[src/rtl/pipe_hazard_ctrl.sv]
// pipe_hazard_ctrl
//   Central stall/flush sequencer for the 5-stage RV32 pipeline. It detects
//   load-use hazards between ID and EX, freezes the pipe while data memory is
//   busy, and squashes wrong-path instructions after an EX-stage redirect.
//   Every control output is combinational from the registered state and the
//   current inputs, so a control acts in the same cycle as its condition.
//   Where a flush/bubble and a stall of the same register are both asserted,
//   the pipeline register gives the flush/bubble priority.
//
// Ports
//   clk, rst                  clock, asynchronous active-low reset
//   id_rs1addr, id_rs2addr    ID source registers
//   id_use_rs1, id_use_rs2    ID instruction reads rs1 / rs2
//   ex_rdaddr, ex_regwr       EX destination register / writes register file
//   ex_isload                 EX instruction is a load
//   ex_redirect               taken branch or jump resolved in EX
//   mem_req, mem_ready        MEM stage access pending / completes this cycle
//   pc_stall                  hold PC
//   ifid_stall, ifid_flush    hold IF/ID, load NOP into IF/ID
//   idex_stall, idex_bubble   hold ID/EX, load NOP into ID/EX
//   exmem_stall               hold EX/MEM
//   ctrl_state                current state (RUN=0, LDUSE=1, MEMWAIT=2, FLUSH=3)
//   mem_timeout               sticky: memory wait reached MEM_TIMEOUT cycles
//   stall_cnt                 saturating count of cycles with pc_stall=1
module pipe_hazard_ctrl #(
    parameter int FLUSH_EXTRA = 1,
    parameter int MEM_TIMEOUT = 64,
    parameter int CNT_W       = 16
) (
    input  logic             clk,
    input  logic             rst,
    input  logic [4:0]       id_rs1addr,
    input  logic [4:0]       id_rs2addr,
    input  logic             id_use_rs1,
    input  logic             id_use_rs2,
    input  logic [4:0]       ex_rdaddr,
    input  logic             ex_regwr,
    input  logic             ex_isload,
    input  logic             ex_redirect,
    input  logic             mem_req,
    input  logic             mem_ready,
    output logic             pc_stall,
    output logic             ifid_stall,
    output logic             ifid_flush,
    output logic             idex_stall,
    output logic             idex_bubble,
    output logic             exmem_stall,
    output logic [1:0]       ctrl_state,
    output logic             mem_timeout,
    output logic [CNT_W-1:0] stall_cnt
);

    typedef enum logic [1:0] {
        RUN     = 2'd0,
        LDUSE   = 2'd1,
        MEMWAIT = 2'd2,
        FLUSH   = 2'd3
    } state_t;

    state_t     state, state_nx;
    logic [2:0] flush_cnt, flush_nx;
    logic [7:0] wait_cnt;
    logic       lu_haz;
    logic       mw;

    assign lu_haz = ex_isload && ex_regwr && (ex_rdaddr != 5'd0) &&
                    ((id_use_rs1 && (id_rs1addr == ex_rdaddr)) ||
                     (id_use_rs2 && (id_rs2addr == ex_rdaddr)));
    assign mw     = mem_req && !mem_ready;

    assign ctrl_state = state;

    always_comb begin
        pc_stall    = 1'b0;
        ifid_stall  = 1'b0;
        ifid_flush  = 1'b0;
        idex_stall  = 1'b0;
        idex_bubble = 1'b0;
        exmem_stall = 1'b0;
        state_nx    = state;
        flush_nx    = flush_cnt;

        case (state)
            FLUSH: begin
                ifid_flush  = 1'b1;
                idex_bubble = 1'b1;
                if (mw) begin
                    // Memory busy: keep squashing but freeze the countdown.
                    pc_stall    = 1'b1;
                    ifid_stall  = 1'b1;
                    idex_stall  = 1'b1;
                    exmem_stall = 1'b1;
                end else if (ex_redirect) begin
                    flush_nx = 3'(FLUSH_EXTRA);
                end else begin
                    flush_nx = flush_cnt - 3'd1;
                    if (flush_cnt == 3'd1) begin
                        state_nx = RUN;
                    end
                end
            end
            default: begin
                // RUN, LDUSE and the ready cycle of MEMWAIT share the RUN
                // priority; in MEMWAIT mw=0 here exactly on the ready cycle.
                // LDUSE ignores lu_haz so each load-use pair costs one bubble.
                if (mw) begin
                    pc_stall    = 1'b1;
                    ifid_stall  = 1'b1;
                    idex_stall  = 1'b1;
                    exmem_stall = 1'b1;
                    state_nx    = MEMWAIT;
                end else if (ex_redirect) begin
                    ifid_flush  = 1'b1;
                    idex_bubble = 1'b1;
                    if (FLUSH_EXTRA > 0) begin
                        state_nx = FLUSH;
                        flush_nx = 3'(FLUSH_EXTRA);
                    end else begin
                        state_nx = RUN;
                    end
                end else if (lu_haz && (state != LDUSE)) begin
                    pc_stall    = 1'b1;
                    ifid_stall  = 1'b1;
                    idex_bubble = 1'b1;
                    state_nx    = LDUSE;
                end else begin
                    state_nx = RUN;
                end
            end
        endcase

        // Held reset keeps the front of the pipe frozen and filled with NOPs.
        if (!rst) begin
            pc_stall    = 1'b1;
            ifid_stall  = 1'b0;
            ifid_flush  = 1'b1;
            idex_stall  = 1'b0;
            idex_bubble = 1'b1;
            exmem_stall = 1'b0;
        end
    end

    always_ff @(posedge clk or negedge rst) begin
        if (!rst) begin
            state       <= RUN;
            flush_cnt   <= '0;
            wait_cnt    <= '0;
            mem_timeout <= 1'b0;
            stall_cnt   <= '0;
        end else begin
            state     <= state_nx;
            flush_cnt <= flush_nx;

            // wait_cnt counts MEMWAIT cycles after the entry cycle, so the
            // flag rises after MEM_TIMEOUT consecutive wait cycles in total.
            if ((state == MEMWAIT) && mw) begin
                if (wait_cnt != 8'(MEM_TIMEOUT - 1)) begin
                    wait_cnt <= wait_cnt + 8'd1;
                end
                if (wait_cnt == 8'(MEM_TIMEOUT - 2)) begin
                    mem_timeout <= 1'b1;
                end
            end else begin
                wait_cnt <= '0;
            end

            if (pc_stall && (stall_cnt != '1)) begin
                stall_cnt <= stall_cnt + 1'b1;
            end
        end
    end

endmodule

[config.mk]
export PLATFORM = asap7
export DESIGN_NAME = pipe_hazard_ctrl
export DESIGN_NICKNAME = d
export VERILOG_FILES = /design/src/rtl/pipe_hazard_ctrl.sv
export SDC_FILE = /design/constraint.sdc
export NUM_CORES = 1
export LEC_CHECK = 0
export BUFFER_PORTS_ARGS = -buffer_cell BUFx2_ASAP7_75t_R
export CAP_MARGIN = 20
export CORE_ASPECT_RATIO = 0.9
export CORE_UTILIZATION = 49
export CORNER = BC
export DETAILED_ROUTE_END_ITERATION = 6
export HOLD_SLACK_MARGIN = 2.0
export PLACE_DENSITY = 0.79
export SETUP_SLACK_MARGIN = 20.0
export SLEW_MARGIN = 30
export SYNTH_ARGS = -nofsm -noshare
export SYNTH_HDL_FRONTEND = slang
export SYNTH_SLANG_ARGS = --single-unit
[constraint.sdc]
# times in ps, capacitances in fF
create_clock -name clk -period 270 [get_ports clk]
set_input_delay 40.5 -clock clk [delete_from_list [all_inputs] [get_ports clk]]
set_output_delay 40.5 -clock clk [all_outputs]
set_load 3 [all_outputs]
[asap7_excerpts/config.mk]
# Some lines of asap7/config.mk
# The design's config.mk overrides what is set with ?=.
export DONT_USE_CELLS          = *x1p*_ASAP7* *xp*_ASAP7*
export DONT_USE_CELLS          += SDF* ICG*
export IO_PLACER_H             ?= M4
export IO_PLACER_V             ?= M5
export MIN_ROUTING_LAYER       ?= M2
export MIN_CLK_ROUTING_LAYER   ?= M4
export MAX_ROUTING_LAYER       ?= M7
[asap7_excerpts/tech.lef]
# Some lines of asap7/lef/asap7_tech_1x_201209.lef
LAYER M2
  TYPE ROUTING ;
  DIRECTION HORIZONTAL ;
  WIDTH 0.018 ;
  PITCH 0.045 0.036 ;
END M2
LAYER M3
  TYPE ROUTING ;
  DIRECTION VERTICAL ;
  PITCH 0.036 ;
  WIDTH 0.018 ;
END M3
LAYER M4
  TYPE ROUTING ;
  DIRECTION HORIZONTAL ;
  PITCH 0.048 ;
  WIDTH 0.024 ;
END M4
LAYER M5
  TYPE ROUTING ;
  DIRECTION VERTICAL ;
  PITCH 0.048 ;
  WIDTH 0.024 ;
END M5
LAYER M6
  TYPE ROUTING ;
  DIRECTION HORIZONTAL ;
  PITCH 0.064 ;
  WIDTH 0.032 ;
END M6
LAYER M7
  TYPE ROUTING ;
  DIRECTION VERTICAL ;
  PITCH 0.064 ;
  WIDTH 0.032 ;
  TYPE ROUTING ;
  DIRECTION VERTICAL ;
END M7
# Some lines of asap7/lef/asap7sc7p5t_28_R_1x_220121a.lef
SITE asap7sc7p5t
  CLASS CORE ;
  SIZE 0.054 BY 0.270 ;
END asap7sc7p5t
[asap7_excerpts/setRC.tcl]
# Some lines of asap7/setRC.tcl
# kohm/um and fF/um, for estimates until the routed wires are extracted.
set_layer_rc -layer M2 -resistance 4.62311E-02 -capacitance 1.84542E-01
set_layer_rc -layer M3 -resistance 3.63251E-02 -capacitance 1.53955E-01
set_layer_rc -layer M4 -resistance 2.03083E-02 -capacitance 1.89434E-01
set_layer_rc -layer M5 -resistance 1.93005E-02 -capacitance 1.71593E-01
set_layer_rc -layer M6 -resistance 1.18619E-02 -capacitance 1.76146E-01
set_layer_rc -layer M7 -resistance 1.25311E-02 -capacitance 1.47030E-01
set_wire_rc -signal -resistance 3.23151E-02 -capacitance 1.73323E-01
set_wire_rc -clock -resistance 5.13971E-02 -capacitance 1.44549E-01
[asap7_excerpts/cells.lib]
/* Parts of the Liberty data used for synthesis and timing (excerpt, values as in the source). It
   holds, for a selection of cell families, the type with the most instances after synthesis. It
   also covers part of the worst setup path after layout. Delay tables are given for some arcs of
   that path, cut to the rows and columns near its slews and loads. Where several tables fit an
   arc's edges, the slowest sets its delay; tables that set no delay on this path are left out.
   Further tables are examples, with their first few index points only. Units and nominal
   conditions, the same in each file, are given once. Other cells, attributes and tables are
   omitted. */
/* asap7/lib/NLDM/asap7sc7p5t_INVBUF_RVT_FF_nldm_220122.lib.gz */
library (asap7sc7p5t_INVBUF_RVT_FF_nldm_211120) {
  delay_model : table_lookup;
  capacitive_load_unit (1,ff);
  leakage_power_unit : "1pW";
  time_unit : "1ps";
  voltage_unit : "1V";
  input_threshold_pct_fall : 50;
  input_threshold_pct_rise : 50;
  nom_temperature : 0;
  nom_voltage : 0.77;
  output_threshold_pct_fall : 50;
  output_threshold_pct_rise : 50;
  slew_lower_threshold_pct_fall : 10;
  slew_lower_threshold_pct_rise : 10;
  slew_upper_threshold_pct_fall : 90;
  slew_upper_threshold_pct_rise : 90;
  operating_conditions (PVT_0P77V_0C) {
    process : 1;
    temperature : 0;
    voltage : 0.77;
  }
  cell (INVx1_ASAP7_75t_R) {
    area : 0.04374;
    leakage_power () {
      value : 32.6162;
    }
    pin (Y) {
      direction : output;
      function : "!A";
    }
    pin (A) {
      direction : input;
      capacitance : 0.683716;
    }
  }
}
/* asap7/lib/NLDM/asap7sc7p5t_OA_RVT_FF_nldm_211120.lib.gz */
library (asap7sc7p5t_OA_RVT_FF_nldm_211120) {
  lu_table_template (delay_template_7x7_x1) {
    variable_1 : input_net_transition;
    variable_2 : total_output_net_capacitance;
  }
  cell (OA211x2_ASAP7_75t_R) {
    area : 0.11664;
    pin (Y) {
      direction : output;
      function : "(A1 * B * C) + (A2 * B * C)";
      timing () {
        related_pin : "C";
        timing_sense : positive_unate;
        timing_type : combinational;
        when : "(A1 * A2 * B)";
        cell_fall (delay_template_7x7_x1) {
          index_1 ("5, 10, 20, 40");
          index_2 ("1.44, 2.88, 5.76");
          values ( \
            "27.1437, 30.0481, 34.6625", \
            "28.6706, 31.5883, 36.2155", \
            "31.9513, 34.8739, 39.486", \
            "39.046, 41.9706, 46.5695" \
          );
        }
      }
    }
    pin (A1) {
      direction : input;
      capacitance : 0.541166;
    }
    pin (A2) {
      direction : input;
      capacitance : 0.570419;
    }
    pin (B) {
      direction : input;
      capacitance : 0.437017;
    }
    pin (C) {
      direction : input;
      capacitance : 0.447261;
    }
  }
}
/* asap7/lib/NLDM/asap7sc7p5t_SIMPLE_RVT_FF_nldm_211120.lib.gz */
library (asap7sc7p5t_SIMPLE_RVT_FF_nldm_250407) {
  lu_table_template (delay_template_7x7) {
    variable_1 : input_net_transition;
    variable_2 : total_output_net_capacitance;
  }
  power_lut_template (power_template_7x7) {
    variable_1 : input_transition_time;
    variable_2 : total_output_net_capacitance;
  }
  cell (AND3x1_ASAP7_75t_R) {
    area : 0.08748;
    cell_leakage_power : 64.4823;
    leakage_power () {
      value : 64.4823;
    }
    pin (Y) {
      direction : output;
      function : "(A * B * C)";
    }
    pin (A) {
      direction : input;
      capacitance : 0.653322;
    }
    pin (B) {
      direction : input;
      capacitance : 0.612447;
    }
    pin (C) {
      direction : input;
      capacitance : 0.645417;
    }
  }
  cell (AND3x2_ASAP7_75t_R) {
    area : 0.10206;
    pin (Y) {
      direction : output;
      function : "(A * B * C)";
      timing () {
        related_pin : "C";
        timing_sense : positive_unate;
        timing_type : combinational;
        cell_fall (delay_template_7x7) {
          index_1 ("5, 10, 20");
          index_2 ("2.88, 5.76");
          values ( \
            "15.2737, 18.9831", \
            "16.9892, 20.7051", \
            "20.1897, 23.9197" \
          );
        }
      }
    }
    pin (A) {
      direction : input;
      capacitance : 0.654126;
    }
    pin (B) {
      direction : input;
      capacitance : 0.612335;
    }
    pin (C) {
      direction : input;
      capacitance : 0.645518;
    }
  }
  cell (NAND2x1_ASAP7_75t_R) {
    area : 0.08748;
    cell_leakage_power : 73.0228;
    leakage_power () {
      value : 73.0228;
    }
    pin (Y) {
      direction : output;
      function : "(!A) + (!B)";
    }
    pin (A) {
      direction : input;
      capacitance : 1.07898;
    }
    pin (B) {
      direction : input;
      capacitance : 1.08055;
    }
  }
  cell (OR3x1_ASAP7_75t_R) {
    area : 0.08748;
    pin (Y) {
      direction : output;
      function : "(A) + (B) + (C)";
      timing () {
        related_pin : "A";
        timing_sense : positive_unate;
        timing_type : combinational;
        cell_fall (delay_template_7x7) {
          index_1 ("10, 20, 40");
          index_2 ("0.72, 1.44");
          values ( \
            "19.2306, 21.7854", \
            "22.079, 24.6317", \
            "26.5332, 29.1725" \
          );
        }
      }
    }
    pin (A) {
      direction : input;
      capacitance : 0.653695;
    }
    pin (B) {
      direction : input;
      capacitance : 0.613187;
    }
    pin (C) {
      direction : input;
      capacitance : 0.646268;
    }
  }
  cell (XNOR2x2_ASAP7_75t_R) {
    area : 0.16038;
    cell_leakage_power : 154.365;
    leakage_power () {
      value : 154.365;
    }
    pin (Y) {
      direction : output;
      function : "(A * B) + (!A * !B)";
      internal_power () {
        related_pin : "B";
        rise_power (power_template_7x7) {
          index_1 ("5, 10, 20");
          index_2 ("1.44, 2.88");
          values ( \
            "1.28126, 1.30148", \
            "1.26902, 1.28803", \
            "1.2616, 1.28099" \
          );
        }
      }
    }
    pin (A) {
      direction : input;
      capacitance : 1.08224;
    }
    pin (B) {
      direction : input;
      capacitance : 1.01434;
    }
  }
}
/* asap7/lib/NLDM/asap7sc7p5t_SEQ_RVT_FF_nldm_220123.lib */
library (asap7sc7p5t_SEQ_RVT_FF_nldm_220123) {
  lu_table_template (delay_template_7x7) {
    variable_1 : input_net_transition;
    variable_2 : total_output_net_capacitance;
  }
  power_lut_template (passive_power_template_7x1) {
    variable_1 : input_transition_time;
  }
  cell (DFFASRHQNx1_ASAP7_75t_R) {
    area : 0.37908;
    leakage_power () {
      value : 190.671;
    }
    pin (QN) {
      direction : output;
      function : "IQN";
      timing () {
        related_pin : "CLK";
        timing_sense : non_unate;
        timing_type : rising_edge;
        cell_fall (delay_template_7x7) {
          index_1 ("20, 40");
          index_2 ("0.72, 1.44, 2.88");
          values ( \
            "40.8568, 44.7739, 51.0991", \
            "45.0069, 48.9207, 55.2367" \
          );
        }
      }
    }
    pin (CLK) {
      direction : input;
      capacitance : 0.503152;
      internal_power () {
        when : "(!D * !RESETN * !SETN * !QN)";
        rise_power (passive_power_template_7x1) {
          index_1 ("5, 10");
          values ( \
            "0.3345, 0.32966" \
          );
        }
      }
    }
    pin (D) {
      direction : input;
      capacitance : 0.623429;
    }
    pin (RESETN) {
      direction : input;
      capacitance : 0.802909;
    }
    pin (SETN) {
      direction : input;
      capacitance : 1.16446;
    }
    ff (IQN,IQNN) {
      clear : "!SETN";
      clocked_on : "CLK";
      next_state : "!D";
      preset : "!RESETN";
    }
  }
}
## Use of the excerpt's cells after synthesis

Cells by type:

| library cell | count | area of all instances (um2) |
|---|---|---|
| INVx1 | 31 | 1.356 |
| DFFASRHQNx1 | 30 | 11.372 |
| XNOR2x2 | 16 | 2.566 |
| NAND2x1 | 14 | 1.225 |
| AND3x1 | 13 | 1.137 |
| OR3x1 | 8 | 0.700 |
| OA211x2 | 6 | 0.700 |
| AND3x2 | 1 | 0.102 |
| types not in the excerpt (18) | 65 | 7.028 |
| total | 184 | 26.186 |

## Slew, load and delay along the final worst setup path

Loads are pin plus wire capacitance. Wire resistance can move a delay away from a plain table lookup.

| start of the path | value |
|---|---|
| kind | reg-to-reg |
| clock arrival at the launching flip-flop | 36.4 ps |

Arcs:

| library cell | timing arc | transitions | wire delay to the input (ps) | input slew (ps) | fanout | output load (fF) | cell delay (ps) |
|---|---|---|---|---|---|---|---|
| DFFASRHQNx1 | CLK->QN | rise->fall | 0.0 | 20.7 | 2 | 1.63 | 45.7 |
| OR5x1 | E->Y | fall->fall | 0.2 | 20.3 | 2 | 1.60 | 37.5 |
| OR3x1 | A->Y | fall->fall | 0.2 | 16.3 | 2 | 1.42 | 23.5 |
| OR5x1 | E->Y | fall->fall | 0.1 | 12.4 | 2 | 1.42 | 35.7 |
| OR4x1 | A->Y | fall->fall | 0.1 | 15.4 | 3 | 1.97 | 28.7 |
| OA211x2 | C->Y | fall->fall | 0.1 | 17.2 | 3 | 2.94 | 34.0 |
| AND3x2 | C->Y | fall->fall | 0.2 | 15.0 | 2 | 2.90 | 18.5 |
| XNOR2x1 | B->Y | fall->rise | 0.2 | 10.4 | 1 | 0.88 | 9.2 |

| end of the path | value |
|---|---|
| data arrival time | 270.4 ps |
| required time | 292.3 ps |
| slack | 21.9 ps |

==> results.txt <==
----------------------------------------------------
[Status]
  Status ... finished, final reports clean

[Layout]
  Finished Cell Area ... 34.3 um^2
  Utilization after layout ... 66.3%
  Final net count ... 304
  Number of fill cells ... 289
  Fraction of layout cells with a size suffix above 1 ... 42.0%
  Antenna cell count ... 0
  P&R area growth vs syn ... 31.0%

[STA]
  Fin crit period ... 248 ps
  Final hold vios ... 0
  Worst rel slew slack ... 81.9%
  Worst clock skew on the final layout ... 3.40 ps
  Final Max Tran Viols ... 0
  Unrepaired setup endpoints after global routing ... yes
  Highest attainable clock frequency ... 4.03 GHz
  Period utilisation layout ... 91.9%
  Slew at the pin with the worst max-slew slack ... 58.0 ps
  Worst path setup slack after routing ... 21.9 ps
  Setup TNS Final ... 0 ps
  # setup viols final ... 0

[Critical path]
  Startpoint kind of the worst setup timing path ... flop
  Kind of capture point of the worst setup path ... flop
  Critical path's slowest cell ... DFFASRHQNx1
  Crit path max fanout ... 3
  CP required ... 292 ps
  Ordered cell list for the critical path ... OR5x1 -> OR3x1 -> OR5x1 -> OR4x1 -> OA211x2 -> AND3x2 -> XNOR2x1
  Data arrival at the endpoint of the critical path ... 270 ps
  Critical path's largest stage delay ... 46 ps
  Type of the worst setup path ... reg -> reg
  Most repeated library cell on the critical path ... OR5x1
  Worst reg2reg setup slack ... 22 ps

[Clocking]
  Root buffer cell ... BUFx2
  Clock tree from TritonCTS ... done
  Number of buffers inserted during clock tree synthesis ... 5
  Number of H-tree levels ... 2
  Clock insertion delay at the later pin of the skew report ... 38 ps
  Max Root-Sink Buffers ... 2
  Clock-pin slew on the worst setup and hold paths ... 22 ps
  TritonCTS Sinks ... 30

[Pwr]
  Leakage component of the power ... 0.0192 uW
  Power per Cell Area ... 20600 nW/um^2
  Worst IR drop on VDD ... 3.79 mV

[Route]
  Final routed DRC violation total ... 0
  Vias ... 1884
  DRT Wirelength ... 473 um
  Avg Vias per Cell ... 5.69
  Avg WL per Cell ... 1.43 um
  Antenna-violating nets left ... 0
  Pre-Repair DR Iteration Count ... 3
  Number of DRC markers after the initial detailed-route iteration ... 9

[Placed design]
  Count of input and output buffers ... 48
  DP HPWL ... 355 um
  Setup slack at placement ... 14.9 ps
  Cell area after placement ... 32.4 um^2
  Weighted congestion reported at the end of routability-driven placement ... 0.555

[Synth]
  Share of the yosys chip area belonging to registers ... 43.4%
  Post-synthesis instance area ... 26.2 um^2
  Fraction of synthesized cell area taken by the top area cell type ... 43.4%
  List of most frequent post-synthesis cells ... 31 x INVx1, 30 x DFFASRHQNx1, 16 x XNOR2x2
  Async set-or-reset flop fraction in the synthesized netlist ... 100%
  Cell type with the highest aggregate area in the netlist ... DFFASRHQNx1
  Number of register bits inferred by synthesis ... 30
  Most used flip-flop cell after synthesis ... DFFASRHQNx1
  Count of mapped cells out of synthesis ... 184
  Synth top area cells ... DFFASRHQNx1 43%, XNOR2x2 9.8%, INVx1 5.2%
  Average instance area after synthesis ... 0.142 um^2
  Unique cell type count in the Yosys netlist ... 26
  Most frequently used cell type in the post-synthesis netlist ... INVx1
  Yosys synthesis warning count ... 1

[Global routing]
  Remaining global-route overflow ... 0
  Pin count of the biggest net entering global routing ... 26
  Overall routing resource usage ... 7.08%
  Wire length of the first global-routing pass ... 790 um
  Number of global-route vias before repair ... 1800

[Floorplanning]
  Floorplan Core Area ... 51.8 um^2
  Chip Height ... 8.94 um
  Number of placement rows ... 25
  Floorplan die width ... 9.71 um
  Boundary pin count ... 49
  Effective utilization at floorplan ... 50.6%
  Total die area ... 86.7 um^2

[Job]
  Number of maximum-capacitance constraint violations ... 0

[Min path]
  Tightest Hold Check Type ... in -> async

----------------------------------------------------
-- worst max-delay path: cells and delay by family, from the launching register on --
family                    cells  cell delay, ps
AOI/OAI and AO/OA             1              34
xor gates and xnor gates      1               9
DFF                           1              46
and+or+nand+nor               5             144
-- sequential cells by signal (all words and copies together), names as in the netlist --
signal,count
wait_cnt,8
ctrl_state,2
mem_timeout,1
stall_cnt,16
flush_cnt,3
-- stage by stage --
| step | hold slack [ps] | std cells | total power [uW] |
|---|---|---|---|
| after global placement | 37.2 | 311 | 560 |
| after CTS | 10.7 | 326 | 705 |
| after global routing | 9.98 | 331 | 731 |
| final | 10.8 | 331 | 708 |
| after floorplan | 23.6 | 213 | 473 |
| after detailed placement | 37.3 | 311 | 562 |
-- cell type report --
type                    count  area, um^2  share of cell area [%]
clock buffers               8       0.846                    2.46
inverters                  31        1.36                    3.95
multi-input cells         118        13.1                    38.1
flip-flops and latches     30        11.4                    33.1
well taps                  50        1.46                    4.25
tie cells                  30        1.31                    3.82
repair buffers             64        4.88                    14.2
-- worst paths after layout --
kind,from,cells after the start,end
worst max register to register,stall_cnt[0]$_DFFE_PN0P_,7,stall_cnt[13]$_DFFE_PN0P_
worst max-delay path,stall_cnt[0]$_DFFE_PN0P_,7,stall_cnt[13]$_DFFE_PN0P_
max in group asynchronous,rst,3,stall_cnt[11]$_DFFE_PN0P_
worst min-delay path,rst,2,flush_cnt[2]$_DFFE_PN0P_
min in group clk,ex_redirect,3,flush_cnt[2]$_DFFE_PN0P_
worst min register to register,mem_timeout$_DFFE_PN0P_,1,mem_timeout$_DFFE_PN0P_
-- placed cells by master, fill, tap and decap left out --
cell type and n:
AND2x2 6, AND3x1 13, AND3x2 1, AND4x1 5, AO21x1 4, AOI21x1 2
AOI22x1 1, BUFx12 1, BUFx2 55, BUFx3 15, BUFx8 1, DFFASRHQNx1 30
INVx1 31, NAND2x1 14, NOR2x1 6, OA211x2 6, OA21x2 10, OAI21x1 2
OR2x2 3, OR3x1 8, OR3x4 1, OR4x1 5, OR4x2 2, OR5x1 5
TIEHIx1 30, XNOR2x1 7, XNOR2x2 16, XOR2x2 1
-- report_power, final --
part           total (uW)  switching [uW]  internal, uW
Combinational         327             161           166
Sequential            253            43.8           209
Clock                 128            57.3          70.9
Total                 708             262           446
-- what timing repair did --
item | in CTS | in global routing
resized for setup | 0 | 0
endpoints found under the setup margin | 13 | 4
setup buffers | 6 | 4
cloned | 0 | 1
pin swaps | 0 | 3
hold buffers | 1 | 0
endpoints found under the hold margin | 5 | 0
-- per-layer routing --
layer / track usage (%) / vias up / wire (um)
M3: 13.1 / 100 / 217
M6: 0 / 0 / 0
M2: 14.4 / 1000 / 176
M4: 4.08 / 25 / 55
M5: 3.37 / 0 / 22
M1: - / 759 / -
M7: 0 / - / 0
-- cell families after synthesis --
group                     Yosys count  share of synthesized area (%)
and+or+nand+nor                    69                           24.6
buffers and inverters              36                           6.85
DFF                                30                           43.4
AOI/OAI and AO/OA                  24                           9.86
xor gates and xnor gates           24                           15.1
other                               1                          0.167
No activity file was read; power rests on OpenSTA's default activity.
